`src/rtl/parking_gate_arbiter.sv`:
```
// parking_gate_arbiter
//   Shares one barrier gate between the entry and exit lanes of the lot and
//   owns the regular / handicap free-space pools. One vehicle is served at a
//   time through an OPENING -> WAIT_PASS -> CLOSING cycle. Pool counts change
//   only when pass_sensor confirms that the vehicle has cleared the gate.
//
// Ports
//   clk, reset_n          clock (rising edge), asynchronous active-low reset
//   entry_req, entry_hc   entry vehicle present / holds a handicap permit
//   exit_req, exit_hc     exit vehicle present / was parked in the handicap pool
//   pass_sensor           1-cycle pulse: vehicle cleared the gate
//   gate_open             motor drive, 1 = open / hold open
//   entry_grant           1-cycle pulse: entry transaction started
//   exit_grant            1-cycle pulse: exit transaction started
//   entry_deny            1-cycle pulse: no space in any eligible pool
//   timeout               1-cycle pulse: no pass seen, transaction aborted
//   reg_free, hc_free     free-space counters
//   lot_full              both pools empty
//   busy                  a transaction is in flight
module parking_gate_arbiter #(
    parameter int REG_SPACES   = 20,
    parameter int HC_SPACES    = 5,
    parameter int CNT_W        = 5,
    parameter int MOVE_CYCLES  = 4,
    parameter int PASS_TIMEOUT = 16
) (
    input  logic             clk,
    input  logic             reset_n,
    input  logic             entry_req,
    input  logic             entry_hc,
    input  logic             exit_req,
    input  logic             exit_hc,
    input  logic             pass_sensor,
    output logic             gate_open,
    output logic             entry_grant,
    output logic             exit_grant,
    output logic             entry_deny,
    output logic             timeout,
    output logic [CNT_W-1:0] reg_free,
    output logic [CNT_W-1:0] hc_free,
    output logic             lot_full,
    output logic             busy
);

    localparam int TMR_MAX = (PASS_TIMEOUT > MOVE_CYCLES) ? PASS_TIMEOUT : MOVE_CYCLES;
    localparam int TMR_W   = $clog2(TMR_MAX + 1);

    localparam logic DIR_ENTRY = 1'b0;
    localparam logic DIR_EXIT  = 1'b1;

    typedef enum logic [1:0] {
        IDLE,
        OPENING,
        WAIT_PASS,
        CLOSING
    } state_e;

    state_e           state_q, state_d;
    logic [TMR_W-1:0] tmr_q, tmr_d;
    logic             gate_q, gate_d;
    logic             egrant_q, egrant_d;
    logic             xgrant_q, xgrant_d;
    logic             deny_q, deny_d;
    logic             tout_q, tout_d;
    logic [CNT_W-1:0] reg_q, reg_d;
    logic [CNT_W-1:0] hc_q, hc_d;
    logic             dir_q, dir_d;     // direction of the in-flight transaction
    logic             pool_q, pool_d;   // 1 = in-flight transaction uses hc pool
    logic             last_q, last_d;   // direction of the most recent grant

    // Entry eligibility: a permit holder prefers the hc pool and falls back
    // to the regular pool; everyone else may only use the regular pool.
    logic hc_ok, reg_ok, entry_ok, serve_entry;

    assign hc_ok    = entry_hc && (hc_q != '0);
    assign reg_ok   = (reg_q != '0);
    assign entry_ok = hc_ok || reg_ok;

    // Entry wins if it is alone, or on a conflict when exit went last.
    // An ineligible entry never wins, leaving the cycle free for exit.
    assign serve_entry = entry_req && entry_ok && (!exit_req || (last_q == DIR_EXIT));

    always_comb begin
        state_d  = state_q;
        tmr_d    = tmr_q;
        gate_d   = gate_q;
        egrant_d = 1'b0;
        xgrant_d = 1'b0;
        deny_d   = 1'b0;
        tout_d   = 1'b0;
        reg_d    = reg_q;
        hc_d     = hc_q;
        dir_d    = dir_q;
        pool_d   = pool_q;
        last_d   = last_q;

        case (state_q)
            IDLE: begin
                deny_d = entry_req && !entry_ok;
                if (serve_entry) begin
                    state_d  = OPENING;
                    tmr_d    = '0;
                    gate_d   = 1'b1;
                    egrant_d = 1'b1;
                    dir_d    = DIR_ENTRY;
                    pool_d   = hc_ok;
                    last_d   = DIR_ENTRY;
                end else if (exit_req) begin
                    state_d  = OPENING;
                    tmr_d    = '0;
                    gate_d   = 1'b1;
                    xgrant_d = 1'b1;
                    dir_d    = DIR_EXIT;
                    pool_d   = exit_hc;
                    last_d   = DIR_EXIT;
                end
            end

            OPENING: begin
                if (tmr_q == TMR_W'(MOVE_CYCLES - 1)) begin
                    state_d = WAIT_PASS;
                    tmr_d   = '0;
                end else begin
                    tmr_d = tmr_q + 1'b1;
                end
            end

            WAIT_PASS: begin
                if (pass_sensor) begin
                    state_d = CLOSING;
                    tmr_d   = '0;
                    gate_d  = 1'b0;
                    // Guards keep counters from wrapping; a full-pool exit is dropped.
                    if (dir_q == DIR_ENTRY) begin
                        if (pool_q) begin
                            if (hc_q != '0) hc_d = hc_q - 1'b1;
                        end else begin
                            if (reg_q != '0) reg_d = reg_q - 1'b1;
                        end
                    end else begin
                        if (pool_q) begin
                            if (hc_q < CNT_W'(HC_SPACES)) hc_d = hc_q + 1'b1;
                        end else begin
                            if (reg_q < CNT_W'(REG_SPACES)) reg_d = reg_q + 1'b1;
                        end
                    end
                end else if (tmr_q == TMR_W'(PASS_TIMEOUT - 1)) begin
                    state_d = CLOSING;
                    tmr_d   = '0;
                    gate_d  = 1'b0;
                    tout_d  = 1'b1;
                end else begin
                    tmr_d = tmr_q + 1'b1;
                end
            end

            CLOSING: begin
                if (tmr_q == TMR_W'(MOVE_CYCLES - 1)) begin
                    state_d = IDLE;
                    tmr_d   = '0;
                end else begin
                    tmr_d = tmr_q + 1'b1;
                end
            end

            default: begin
                state_d = IDLE;
                tmr_d   = '0;
                gate_d  = 1'b0;
            end
        endcase
    end

    always_ff @(posedge clk or negedge reset_n) begin
        if (!reset_n) begin
            state_q  <= IDLE;
            tmr_q    <= '0;
            gate_q   <= 1'b0;
            egrant_q <= 1'b0;
            xgrant_q <= 1'b0;
            deny_q   <= 1'b0;
            tout_q   <= 1'b0;
            reg_q    <= CNT_W'(REG_SPACES);
            hc_q     <= CNT_W'(HC_SPACES);
            dir_q    <= DIR_ENTRY;
            pool_q   <= 1'b0;
            last_q   <= DIR_ENTRY;
        end else begin
            state_q  <= state_d;
            tmr_q    <= tmr_d;
            gate_q   <= gate_d;
            egrant_q <= egrant_d;
            xgrant_q <= xgrant_d;
            deny_q   <= deny_d;
            tout_q   <= tout_d;
            reg_q    <= reg_d;
            hc_q     <= hc_d;
            dir_q    <= dir_d;
            pool_q   <= pool_d;
            last_q   <= last_d;
        end
    end

    assign gate_open   = gate_q;
    assign entry_grant = egrant_q;
    assign exit_grant  = xgrant_q;
    assign entry_deny  = deny_q;
    assign timeout     = tout_q;
    assign reg_free    = reg_q;
    assign hc_free     = hc_q;
    assign lot_full    = (reg_q == '0) && (hc_q == '0);
    assign busy        = (state_q != IDLE);

endmodule

```
`config.mk`:
```
export PLATFORM = asap7
export DESIGN_NAME = parking_gate_arbiter
export DESIGN_NICKNAME = d
export VERILOG_FILES = /design/src/rtl/parking_gate_arbiter.sv
export SDC_FILE = /design/constraint.sdc
export NUM_CORES = 1
export LEC_CHECK = 0
export ABC_AREA = 1
export BUFFER_PORTS_ARGS = -buffer_cell BUFx2_ASAP7_75t_R
export CAP_MARGIN = 20
export CORE_MARGIN = 1.2
export CORE_UTILIZATION = 55
export CORNER = BC
export DETAILED_ROUTE_END_ITERATION = 8
export PLACE_DENSITY = 0.76
export SLEW_MARGIN = 10
export SYNTH_ARGS = -nofsm -noshare
export SYNTH_HDL_FRONTEND = slang
export SYNTH_SLANG_ARGS = --single-unit
export TNS_END_PERCENT = 50
```
`constraint.sdc`:
```
# times in ps, capacitances in fF
create_clock -name clk -period 330 [get_ports clk]
set_input_delay 0 -clock clk [delete_from_list [all_inputs] [get_ports clk]]
set_output_delay 0 -clock clk [all_outputs]
set_load 0.5 [all_outputs]
```
# After elaboration in Yosys (flattened, before gate mapping)
# Cells that the tools add are included.
[op_classes] n_lt_le_gt_ge=2 bitwise=1 reduce_logical=25 n_eq_ne=11 n_mux=40 add_sub_neg=5
[op_table] op="$mux 5" n=15
[op_table] op="$mux 1" n=16
[op_table] op="$add 5x1->5 const B" n=3
[op_table] op="$pmux 5 s3" n=1
[op_table] op="$mux 2" n=6
[op_table] op="$logic_not 5->1" n=2
[op_table] op="$reduce_and 5->1" n=2
[op_table] op="$reduce_bool 2->1" n=5
[op_table] op="$reduce_bool 5->1" n=2
[op_table] op="$sub 5x1->5 const B" n=2
[op_table] op="$pmux 2 s4" n=1
[op_table] op="$ne 3x3->1 const B" n=2
[op_table] op="$eq 5x2->1 const B" n=1
[op_table] op="$eq 5x4->1 const B" n=1
[op_table] op="$logic_and 1x1->1" n=5
[op_table] op="$lt 5x3->1 const B" n=1
[op_table] op="$lt 5x5->1 const B" n=1
[op_table] op="$eq 2x2->1 const B" n=2
[op_table] op="$ne 2x1->1 const B" n=2
[op_table] op="$ne 2x2->1 const B" n=2
[op_table] op="$reduce_and 4->1" n=1
[op_table] op="$reduce_and 3->1" n=1
[op_table] op="$eq 2x1->1 const B" n=1
[op_table] op="$logic_not 1->1" n=2
[op_table] op="6 further kinds" n=7
[word_totals] elab_cells=95 reg_bits=24 in_bits=7 output_inout_bits=17

# Longest topological paths before layout
# Gate-level depths: netlist (run 1).
[logic_depth] ltp_word=7 ltp_mapped=9 depth_no_buf=8

# Least setup slack after synthesis (run 1)
# Ideal clock, no wire load.
[synth_path] path_kind="register to register" startpoint="reg, netlist name last_q" endpoint="reg reg_q[4] (netlist: reg_free[4])" n_path_buf=1 arrival_ps=169.4 synth_period_minus_slack_ps=184.3 required_ps=315.1 setup_time_ps=14.9 stages_incl_launch_ff=9 setup_slack_ps=145.7 cell_sequence="DFFASRHQNx1 -> BUFx6f -> INVx5 -> FAx1 -> INVx1 -> AO21x1 -> AND3x1 -> OAI21x1 -> NAND2x1"
[synth_lines] element="end signal: assignment" line="183" rtl="reg_q <= CNT_W'(REG_SPACES);"
[synth_lines] element="end signal: assignment" line="196" rtl="reg_q <= reg_d;"
[synth_lines] element="end: declaration" line="65" rtl="logic [CNT_W-1:0] reg_q, reg_d;"

==> impl_metrics.ini, run 1 <==
[power_and_ir_drop]
leakage_nw = 14.9
share_seq_of_total_power_pct = 34.2
switchingPower_mw = 0.322
combinationalPowerShare_pct = 59.6
power.density_nw_per_um2 = 23700
power_mw = 0.691
p_sw_share_pct = 46.5
p_int_mw = 0.369
clockPowerShare_pct = 6.2
max-vdd-ir-drop_v = 0.00419

[synthesis]
synth_top_area_cell = DFFASRHQNx1
yosysWarnings = 1
synth_area_leaders = DFFASRHQNx1 (37%), OAI21x1 (8.1%), NAND2x1 (7.2%)
ys_seq_area_share_pct = 37.3
ys_seq_elements = 24
synth.top_cell.area_share_pct = 37.3
ys_types = 32
avgSynthCellArea_um2 = 0.139
synthCells = 175
synthArstFlopShare_pct = 100
synthFlopType = DFFASRHQNx1
synth.most_common_cell = INVx1
synthesis.area_um2 = 24.4
yosys-top-cells-count = INVx1 (30), DFFASRHQNx1 (24), NAND2x1 (20), OAI21x1 (17), NOR2x1 (9)

[setup_path]
critPathKind = reg -> reg
reg2reg_setup_slack_ps = 111
critPathSlowestCell = DFFASRHQNx1
reg2reg_to = hc_free[3]
cp_cell_sequence = FAx1, INVx1, FAx1, XNOR2x2, OAI21x1
cp_num_buf_inv = 1
cp_slowest_stage_delay_ps = 83
cp-start-kind = flop
cp_top_family = flip-flops
end_kind = flop
crit_fanout = 9
crit_start = last_q
arrival_ps = 244
r2r_cells = 5
cp.depth = 5
cp.required_ps = 354
cp_common_cell = FAx1
reg2reg_from = last_q
worstSetupEndpoint = hc_free[3]

[placed_design]
port_buffers = 23
gp_congestion = 0.485
place_hpwl_um = 323
placed_cells_incl_taps = 266
placed_cell_area_um2 = 28.1

[die]
start_util_pct = 57.1
io_pins = 24
die_w_um = 9.06
fp-row-count = 24
design.die.area_um2 = 82.1
core_um2 = 42.7
die_y_um = 9.06

[global_route]
grt_max_degree = 25
grt_usage_pct = 6.37
first_global_vias = 1570
gr-total-overflow = 0
grt_pass1_wl_um = 665

[sta]
timing.hold.ws_ps = 1.25
fmax_mhz = 4560
fin_skew_ps = 2.85
fin_crit_sh_pct = 66.5
tightestPinTransition_ps = 93.7
tns_ps = 0
max_slew_margin_pct = 70.7
hold_viol = 0
slew_violations = 0
setup_viol_count_final = 0
period_needed_ps = 219
rsz0062_at_grt = false

[clock_network]
h-tree-depth = 1
clkLatencyLatePin_ps = 35
cts_tree = done
cts_root_buf = BUFx2
clk_pin_slew_ps = 27
clock_tree.buffer_depth = 2
cts.repair.resized = 0
cts.sinks = 24
numCtsBuffers = 3

[detailed_routing]
firstDrtPassIters = 3
m4_length_um = 40
drt-initial-drc-count = 35
top_layer = M5
drc = 0
viasPerCell = 5.64
wl_per_cell_um = 1.36
m3_length_um = 197
routed_wl_um = 382
ant_nets = 0
vias = 1586
wl_m2_um = 134

[finish]
multi_input_area_um2 = 12.9
final_nets = 245
drive_above_1_share_pct = 33.0
final_cells = 281
area_growth_pct = 19.5
postLayoutCellArea_um2 = 29.2
seq_area_um2 = 9.10
num-fill-cells = 243
diodes = 0

[job]
maxCapViolations = 0

[run_status]
outcome = finished clean

[hold_path]
min_path_type = in -> reg
==> what timing repair did <==
action                                 in CTS  in global routing
hold buffers                               12                  0
endpoints found under the hold margin      31                  0
setup buffers                               0                  0
==> state kept, by name, indices dropped and copies added (netlist names) <==
name         cells
last_q           1
timeout          1
tmr_q            5
pool_q           1
entry_deny       1
reg_free         5
gate_open        1
exit_grant       1
state_q          2
hc_free          5
entry_grant      1
==> power groups by stage <==
stage          Combinational, mW  Sequential, mW  Clock (mW)
6_report                   0.412           0.237      0.0431
5_1_grt                    0.433           0.241      0.0469
4_1_cts                    0.414           0.237      0.0441
3_5_place_dp               0.411           0.239           0
3_3_place_gp               0.403           0.238           0
2_1_floorplan              0.381           0.218           0
==> stage by stage <==
stage,setup WS (ps),util (%)
floorplan,146,-
global placement,120,65.7
detailed placement,111,65.7
CTS,109,68.3
global route,102,68.3
finish,111,68.3
==> worst reg2reg max path: stages (launching register included) <==
cell	delay, ps
DFFASRHQNx1	83
FAx1	48
INVx1	16
FAx1	21
XNOR2x2	32
OAI21x1	9
==> cells by family after synthesis <==
| kind of cell | synth area share (%) |
|---|---|
| AO/OA/AOI/OAI | 15.2 |
| XOR/XNOR | 8.01 |
| adder cells (fa/ha/maj) | 2.51 |
| buffers and inverters | 9.44 |
| flip-flops | 37.3 |
| other | 0.179 |
| AND/OR/NAND/NOR | 27.3 |
==> how the worst min path moves through the flow <==
stage                   start          to  slack (ps)  cells past startpoint
floorplan             reset_n  hc_free[0]         -26                      0
global placement    entry_req  entry_deny          14                      2
detailed placement  entry_req  entry_deny          14                      2
CTS                  exit_req  exit_grant         0.4                      4
global route         exit_req  exit_grant         0.4                      4
finish               exit_req  exit_grant           1                      4
==> routing by layer <==
metal  track usage (%)  vias up
M1                   -      624
M2                13.3      873
M3                13.4       72
M4                2.11       17
M5                2.04        0
M6                   0        0
M7                   0        -
==> cell type report <==
class,count,area share [%]
inverter,37,6.50
tap,48,4.80
timing repair buffer,35,8.75
sequential,24,31.2
multi-input combinational,110,44.4
clock buffer,3,0.750
tie,24,3.60
==> cell usage in the layout (no fill, tap or decap), drive strengths merged, types with 2 or more instances in the layout <==
cell / n
BUF: 38
FA: 3
NAND3: 4
AO21: 7
AND3: 7
NOR2: 14
TIEHI: 24
DFFASRHQN: 24
XOR2: 10
XNOR2: 2
OR4: 2
AND4: 2
AND2: 5
NAND2: 26
OAI21: 17
INV: 37
AOI21: 7
(Power assumes the default switching activity.)
==> run 2, diff against run 1 <==
Settings changed: ABC_AREA 1 to 0, PLACE_DENSITY 0.76 to 0.77.
Clock period 330 ps to 220 ps, I/O delays scaled along.
==> impl_metrics.ini, run 2 <==
[run_status]
outcome = complete, but fails checks
violations = hold timing

[detailed_routing]
vias = 1471
ant_nets = 0
firstDrtPassIters = 2
routed_wl_um = 363
viasPerCell = 5.77
m4_length_um = 24
drt-initial-drc-count = 12
wl_per_cell_um = 1.42
m3_length_um = 190
drc = 0
wl_m2_um = 134

[setup_path]
crit_fanout = 3
critPathSlowestCell = DFFASRHQNx1
cp_cell_sequence = INVx1, FAx1, INVx1, FAx1, XNOR2x2, AND2x2, XNOR2x2
end_kind = flop
cp.required_ps = 247
critPathKind = reg -> reg
cp-start-kind = flop
arrival_ps = 231
cp_slowest_stage_delay_ps = 52

[clock_network]
cts_tree = done
cts_setup_buffers = 0
h-tree-depth = 1
clk_pin_slew_ps = 32
cts.repair.resized = 0
cts.sinks = 24
numCtsBuffers = 3
cts_root_buf = BUFx2
clock_tree.buffer_depth = 2
clkLatencyLatePin_ps = 37
ctsHoldBuffers = 9

[synthesis]
ys_seq_area_share_pct = 43.2
synth.top_cell.area_share_pct = 43.2
ys_types = 30
synth_top_area_cell = DFFASRHQNx1
synthFlopType = DFFASRHQNx1
avgSynthCellArea_um2 = 0.141
synth_area_leaders = DFFASRHQNx1 (43%), OA21x2 (6.3%), INVx1 (6.0%)
ys_seq_elements = 24
synthCells = 149
synth.most_common_cell = INVx1
synthArstFlopShare_pct = 100
yosys-top-cells-count = INVx1 (29), DFFASRHQNx1 (24), OA21x2 (13), AO21x1 (9), NAND2x1 (9)
synthesis.area_um2 = 21.1
yosysWarnings = 1

[sta]
period_needed_ps = 204
postLayoutSetupSlackWorst_ps = 15.7
slew_violations = 0
fmax_mhz = 4890
setup_viol_count_final = 0
tns_ps = 0
tightestPinTransition_ps = 83.0
max_slew_margin_pct = 74.1
fin_skew_ps = 4.34
rsz0062_at_grt = false
timing.hold.ws_ps = -0.412
hold_viol = 1
fin_crit_sh_pct = 92.9

[die]
die_y_um = 8.59
start_util_pct = 58.2
io_pins = 24
core_um2 = 36.2
fp-row-count = 22
die_w_um = 8.59
design.die.area_um2 = 73.8

[placed_design]
place_hpwl_um = 281
placed_cells_incl_taps = 242
gp_congestion = 0.512
placed_cell_area_um2 = 25.2
port_buffers = 23
dp_slack_ps = 18.0

[global_route]
gr-total-overflow = 0
grt_usage_pct = 6.24
grt_max_degree = 25
first_global_vias = 1420
grt_pass1_wl_um = 630

[finish]
final_nets = 222
diodes = 0
multi_input_area_um2 = 10.2
seq_area_um2 = 9.10
drive_above_1_share_pct = 37.9
area_growth_pct = 24.6
postLayoutCellArea_um2 = 26.3
layout_common_cells = BUFx2 (35), INVx1 (29), DFFASRHQNx1 (24), TIEHIx1 (24), OA21x2 (13)
final_common_cell = BUFx2
num-fill-cells = 202
final_cells = 255

[job]
maxCapViolations = 0

[power_and_ir_drop]
leakage_nw = 13.8
power.density_nw_per_um2 = 34200
max-vdd-ir-drop_v = 0.00926

[hold_path]
min_path_type = in -> reg
==> run 2: cell types whose count changed in the layout (fill, tap and decap cells not counted), sizes merged, moves of 3 or more <==
cell / before / now
NAND2: 26 / 9
OA21: 0 / 13
OAI21: 17 / 4
XOR2: 10 / 1
INV: 37 / 29
XNOR2: 2 / 9
AOI21: 7 / 1
BUF: 38 / 43
NOR2: 14 / 9
AND4: 2 / 6
NAND3: 4 / 0
OR3: 0 / 4
AO21: 7 / 10
==> run 2: worst max-delay path: cells and delay by family (launching register included) <==
kind	cells	cell delay, ps
and+or+nand+nor	1	15
adders and majority gates	2	48
buffers and inverters	2	32
xor gates and xnor gates	2	47
DFF	1	52
==> run 2: cell type report <==
cell class	instances	share of cell area [%]
Timing Repair Buffer	39	11.2
Multi-Input combinational cell	91	39.0
Tap cell	44	4.88
Sequential cell	24	34.6
Inverter	29	4.83
Tie cell	24	4.00
Clock buffer	4	1.50
==> run 2: per-stage QoR <==
step / hold slack (ps) / util (%) / power (mW)
after floorplan: -25.8 / - / 0.714
after global placement: 14.2 / 69.6 / 0.803
after detailed placement: 14.4 / 69.6 / 0.813
after CTS: 0.497 / 72.5 / 0.902
after global routing: 0.756 / 72.5 / 0.936
final: -0.412 / 72.5 / 0.899
==> run 2: per-layer routing <==
metal | vias to the layer above | GRT usage [%] | part of all wire [%]
M1 | 571 | - | -
M2 | 806 | 13.6 | 37
M3 | 83 | 13.2 | 52
M4 | 11 | 1.25 | 6.6
M5 | 0 | 1.99 | 3.9
M6 | 0 | 0 | 0
M7 | - | 0 | 0
==> run 2: cells by family (layout without fill, tap and decap cells) <==
logic type | after synthesis | after routing | synth area share (%)
compound gates | 31 | 31 | 15.2
xor+xnor | 10 | 10 | 7.81
fa+ha+maj | 3 | 3 | 2.90
buf+inv | 33 | 72 | 8.09
flops | 24 | 24 | 43.2
other cells | 1 | 24 | 0.207
simple gates | 47 | 47 | 22.6
==> run 2: final timing paths <==
kind	start	end	slack, ps	cells past startpoint
min in group asynchronous	reset_n	entry_grant	5	4
min reg2reg	tmr_q[4]	tmr_q[4]	46	1
max in group asynchronous	reset_n	reg_free[2]	173	4
max reg2reg	hc_free[1]	hc_free[3]	16	7
min	entry_hc	exit_grant	-0.4	5
max	hc_free[1]	hc_free[3]	16	7
==> run 2: power by group <==
part,internal (mW),leakage (nW),switching [mW]
Sequential,0.243,2.79,0.0874
Combinational,0.262,10.7,0.217
Clock,0.0392,0.283,0.0507
==> run 3, diff against run 2 <==
Settings changed: REMOVE_ABC_BUFFERS from default to 1.
==> impl_metrics.ini, run 3 (synthesized netlist as in run 2, its figures left out) <==
[clock_network]
h-tree-depth = 1
clk_pin_slew_ps = 30
numCtsBuffers = 3
cts_root_buf = BUFx2
cts_tree = done
clkLatencyLatePin_ps = 37
cts.sinks = 24
clock_tree.buffer_depth = 2
cts.repair.resized = 0

[die]
start_util_pct = 58.2
fp-row-count = 22
design.die.area_um2 = 73.8
die_w_um = 8.59
core_um2 = 36.2
die_y_um = 8.59
io_pins = 24

[placed_design]
port_buffers = 23
place_hpwl_um = 289
gp_congestion = 0.499

[setup_path]
end_kind = flop
crit_fanout = 3
cp.required_ps = 247
critPathKind = reg -> reg
reg2reg_setup_slack_ps = 13
reg2reg_from = hc_free[1]
arrival_ps = 234
reg2reg_to = hc_free[3]
cp-start-kind = flop
r2r_cells = 7

[detailed_routing]
vias = 1472
drc = 0
routed_wl_um = 373
wl_per_cell_um = 1.45
viasPerCell = 5.73
drt-initial-drc-count = 11
m3_length_um = 208
wl_m2_um = 131
firstDrtPassIters = 3
ant_nets = 0
m4_length_um = 19

[finish]
final_util_pct = 72.8
final_common_cell = BUFx2
drive_above_1_share_pct = 38.5
num-fill-cells = 202
layout_common_cells = BUFx2 (38), INVx1 (29), DFFASRHQNx1 (24), TIEHIx1 (24), OA21x2 (13)
diodes = 0
seq_area_um2 = 9.10
area_growth_pct = 25.2
final_nets = 224
multi_input_area_um2 = 10.2

[power_and_ir_drop]
clockPowerShare_pct = 10.0
p_int_mw = 0.543
share_seq_of_total_power_pct = 37.6
switchingPower_mw = 0.358
leakage_nw = 13.8
max-vdd-ir-drop_v = 0.00833
power.density_nw_per_um2 = 34200
p_sw_share_pct = 39.7
combinationalPowerShare_pct = 52.4

[hold_path]
hold_start = pass_sensor
whs_path_depth = 4
hold_path_end = timeout
min_path_type = in -> reg

[sta]
hold_viol = 0
timing.hold.ws_ps = 2.39
max_slew_margin_pct = 74.3
slew_violations = 0
fin_skew_ps = 3.37
fin_crit_sh_pct = 93.9
setup_viol_count_final = 0
tns_ps = 0
fmax_mhz = 4840
rsz0062_at_grt = false
tightestPinTransition_ps = 82.1
period_needed_ps = 207

[run_status]
outcome = finished clean

[global_route]
grt_usage_pct = 6.45
gr-total-overflow = 0
grt_max_degree = 25
first_global_vias = 1518
grt_pass1_wl_um = 640

[job]
maxCapViolations = 0
-- run 3: cell types whose count changed in the layout (fill, tap and decap cells not counted) --
cell   previous run  this run
BUFx2            35        38
BUFx3             7         6
-- run 3: repair_timing --
item                                   4_1_cts  5_1_grt
hold buffers                                12        0
setup buffers                                0        0
endpoints found under the hold margin       32        0
-- run 3: cell type report --
cell class              count  area share (%)
inverters                  29            4.80
flip-flops and latches     24            34.5
well taps                  44            4.86
tie cells                  24            3.98
repair buffers             41            11.7
multi-input cells          91            38.8
clock buffers               4            1.49
-- run 3: power by group through the flow --
stage	combinational, mW	sequential, mW	clock (mW)
6_report	0.473	0.339	0.0899
5_1_grt	0.499	0.345	0.0948
4_1_cts	0.475	0.339	0.0913
3_5_place_dp	0.465	0.344	0
3_3_place_gp	0.458	0.340	0
2_1_floorplan	0.339	0.356	0
-- run 3: worst max path at each step --
stage	from	slack (ps)	cells past startpoint	endpoint
6_report	hc_free[1]	13	7	hc_free[3]
5_1_grt	hc_free[1]	7	7	hc_free[3]
4_1_cts	hc_free[1]	14	7	hc_free[3]
3_5_place_dp	hc_free[1]	17	7	hc_free[3]
3_3_place_gp	hc_free[1]	23	7	hc_free[3]
2_1_floorplan	last_q	-8	6	hc_free[3]
-- run 3: layer usage --
layer  up-vias  part of all wire (%)  GRT usage [%]
M5           0                   3.8           2.72
M7           -                     0              0
M1         575                     -              -
M6           0                     0              0
M3          60                    56           14.5
M2         823                    35           12.6
M4          14                   5.1           1.14
-- run 3: through the flow --
stage          total power, mW  setup WS, ps  std cells  instance area (um^2)
6_report                 0.902          13.4        257                  26.4
5_1_grt                  0.939          6.87        257                  26.4
4_1_cts                  0.905          14.3        257                  26.4
3_5_place_dp             0.809          16.7        241                  25.1
3_3_place_gp             0.798          22.5        241                  25.1
2_1_floorplan            0.695         -8.25        168                  21.7
-- run 3: worst max-delay path: stages, from the launching register on --
cell and delay (ps):
DFFASRHQNx1 53, INVx1 18, FAx1 29, INVx1 15, FAx1 20, XNOR2x2 28
AND2x2 15, XNOR2x2 20
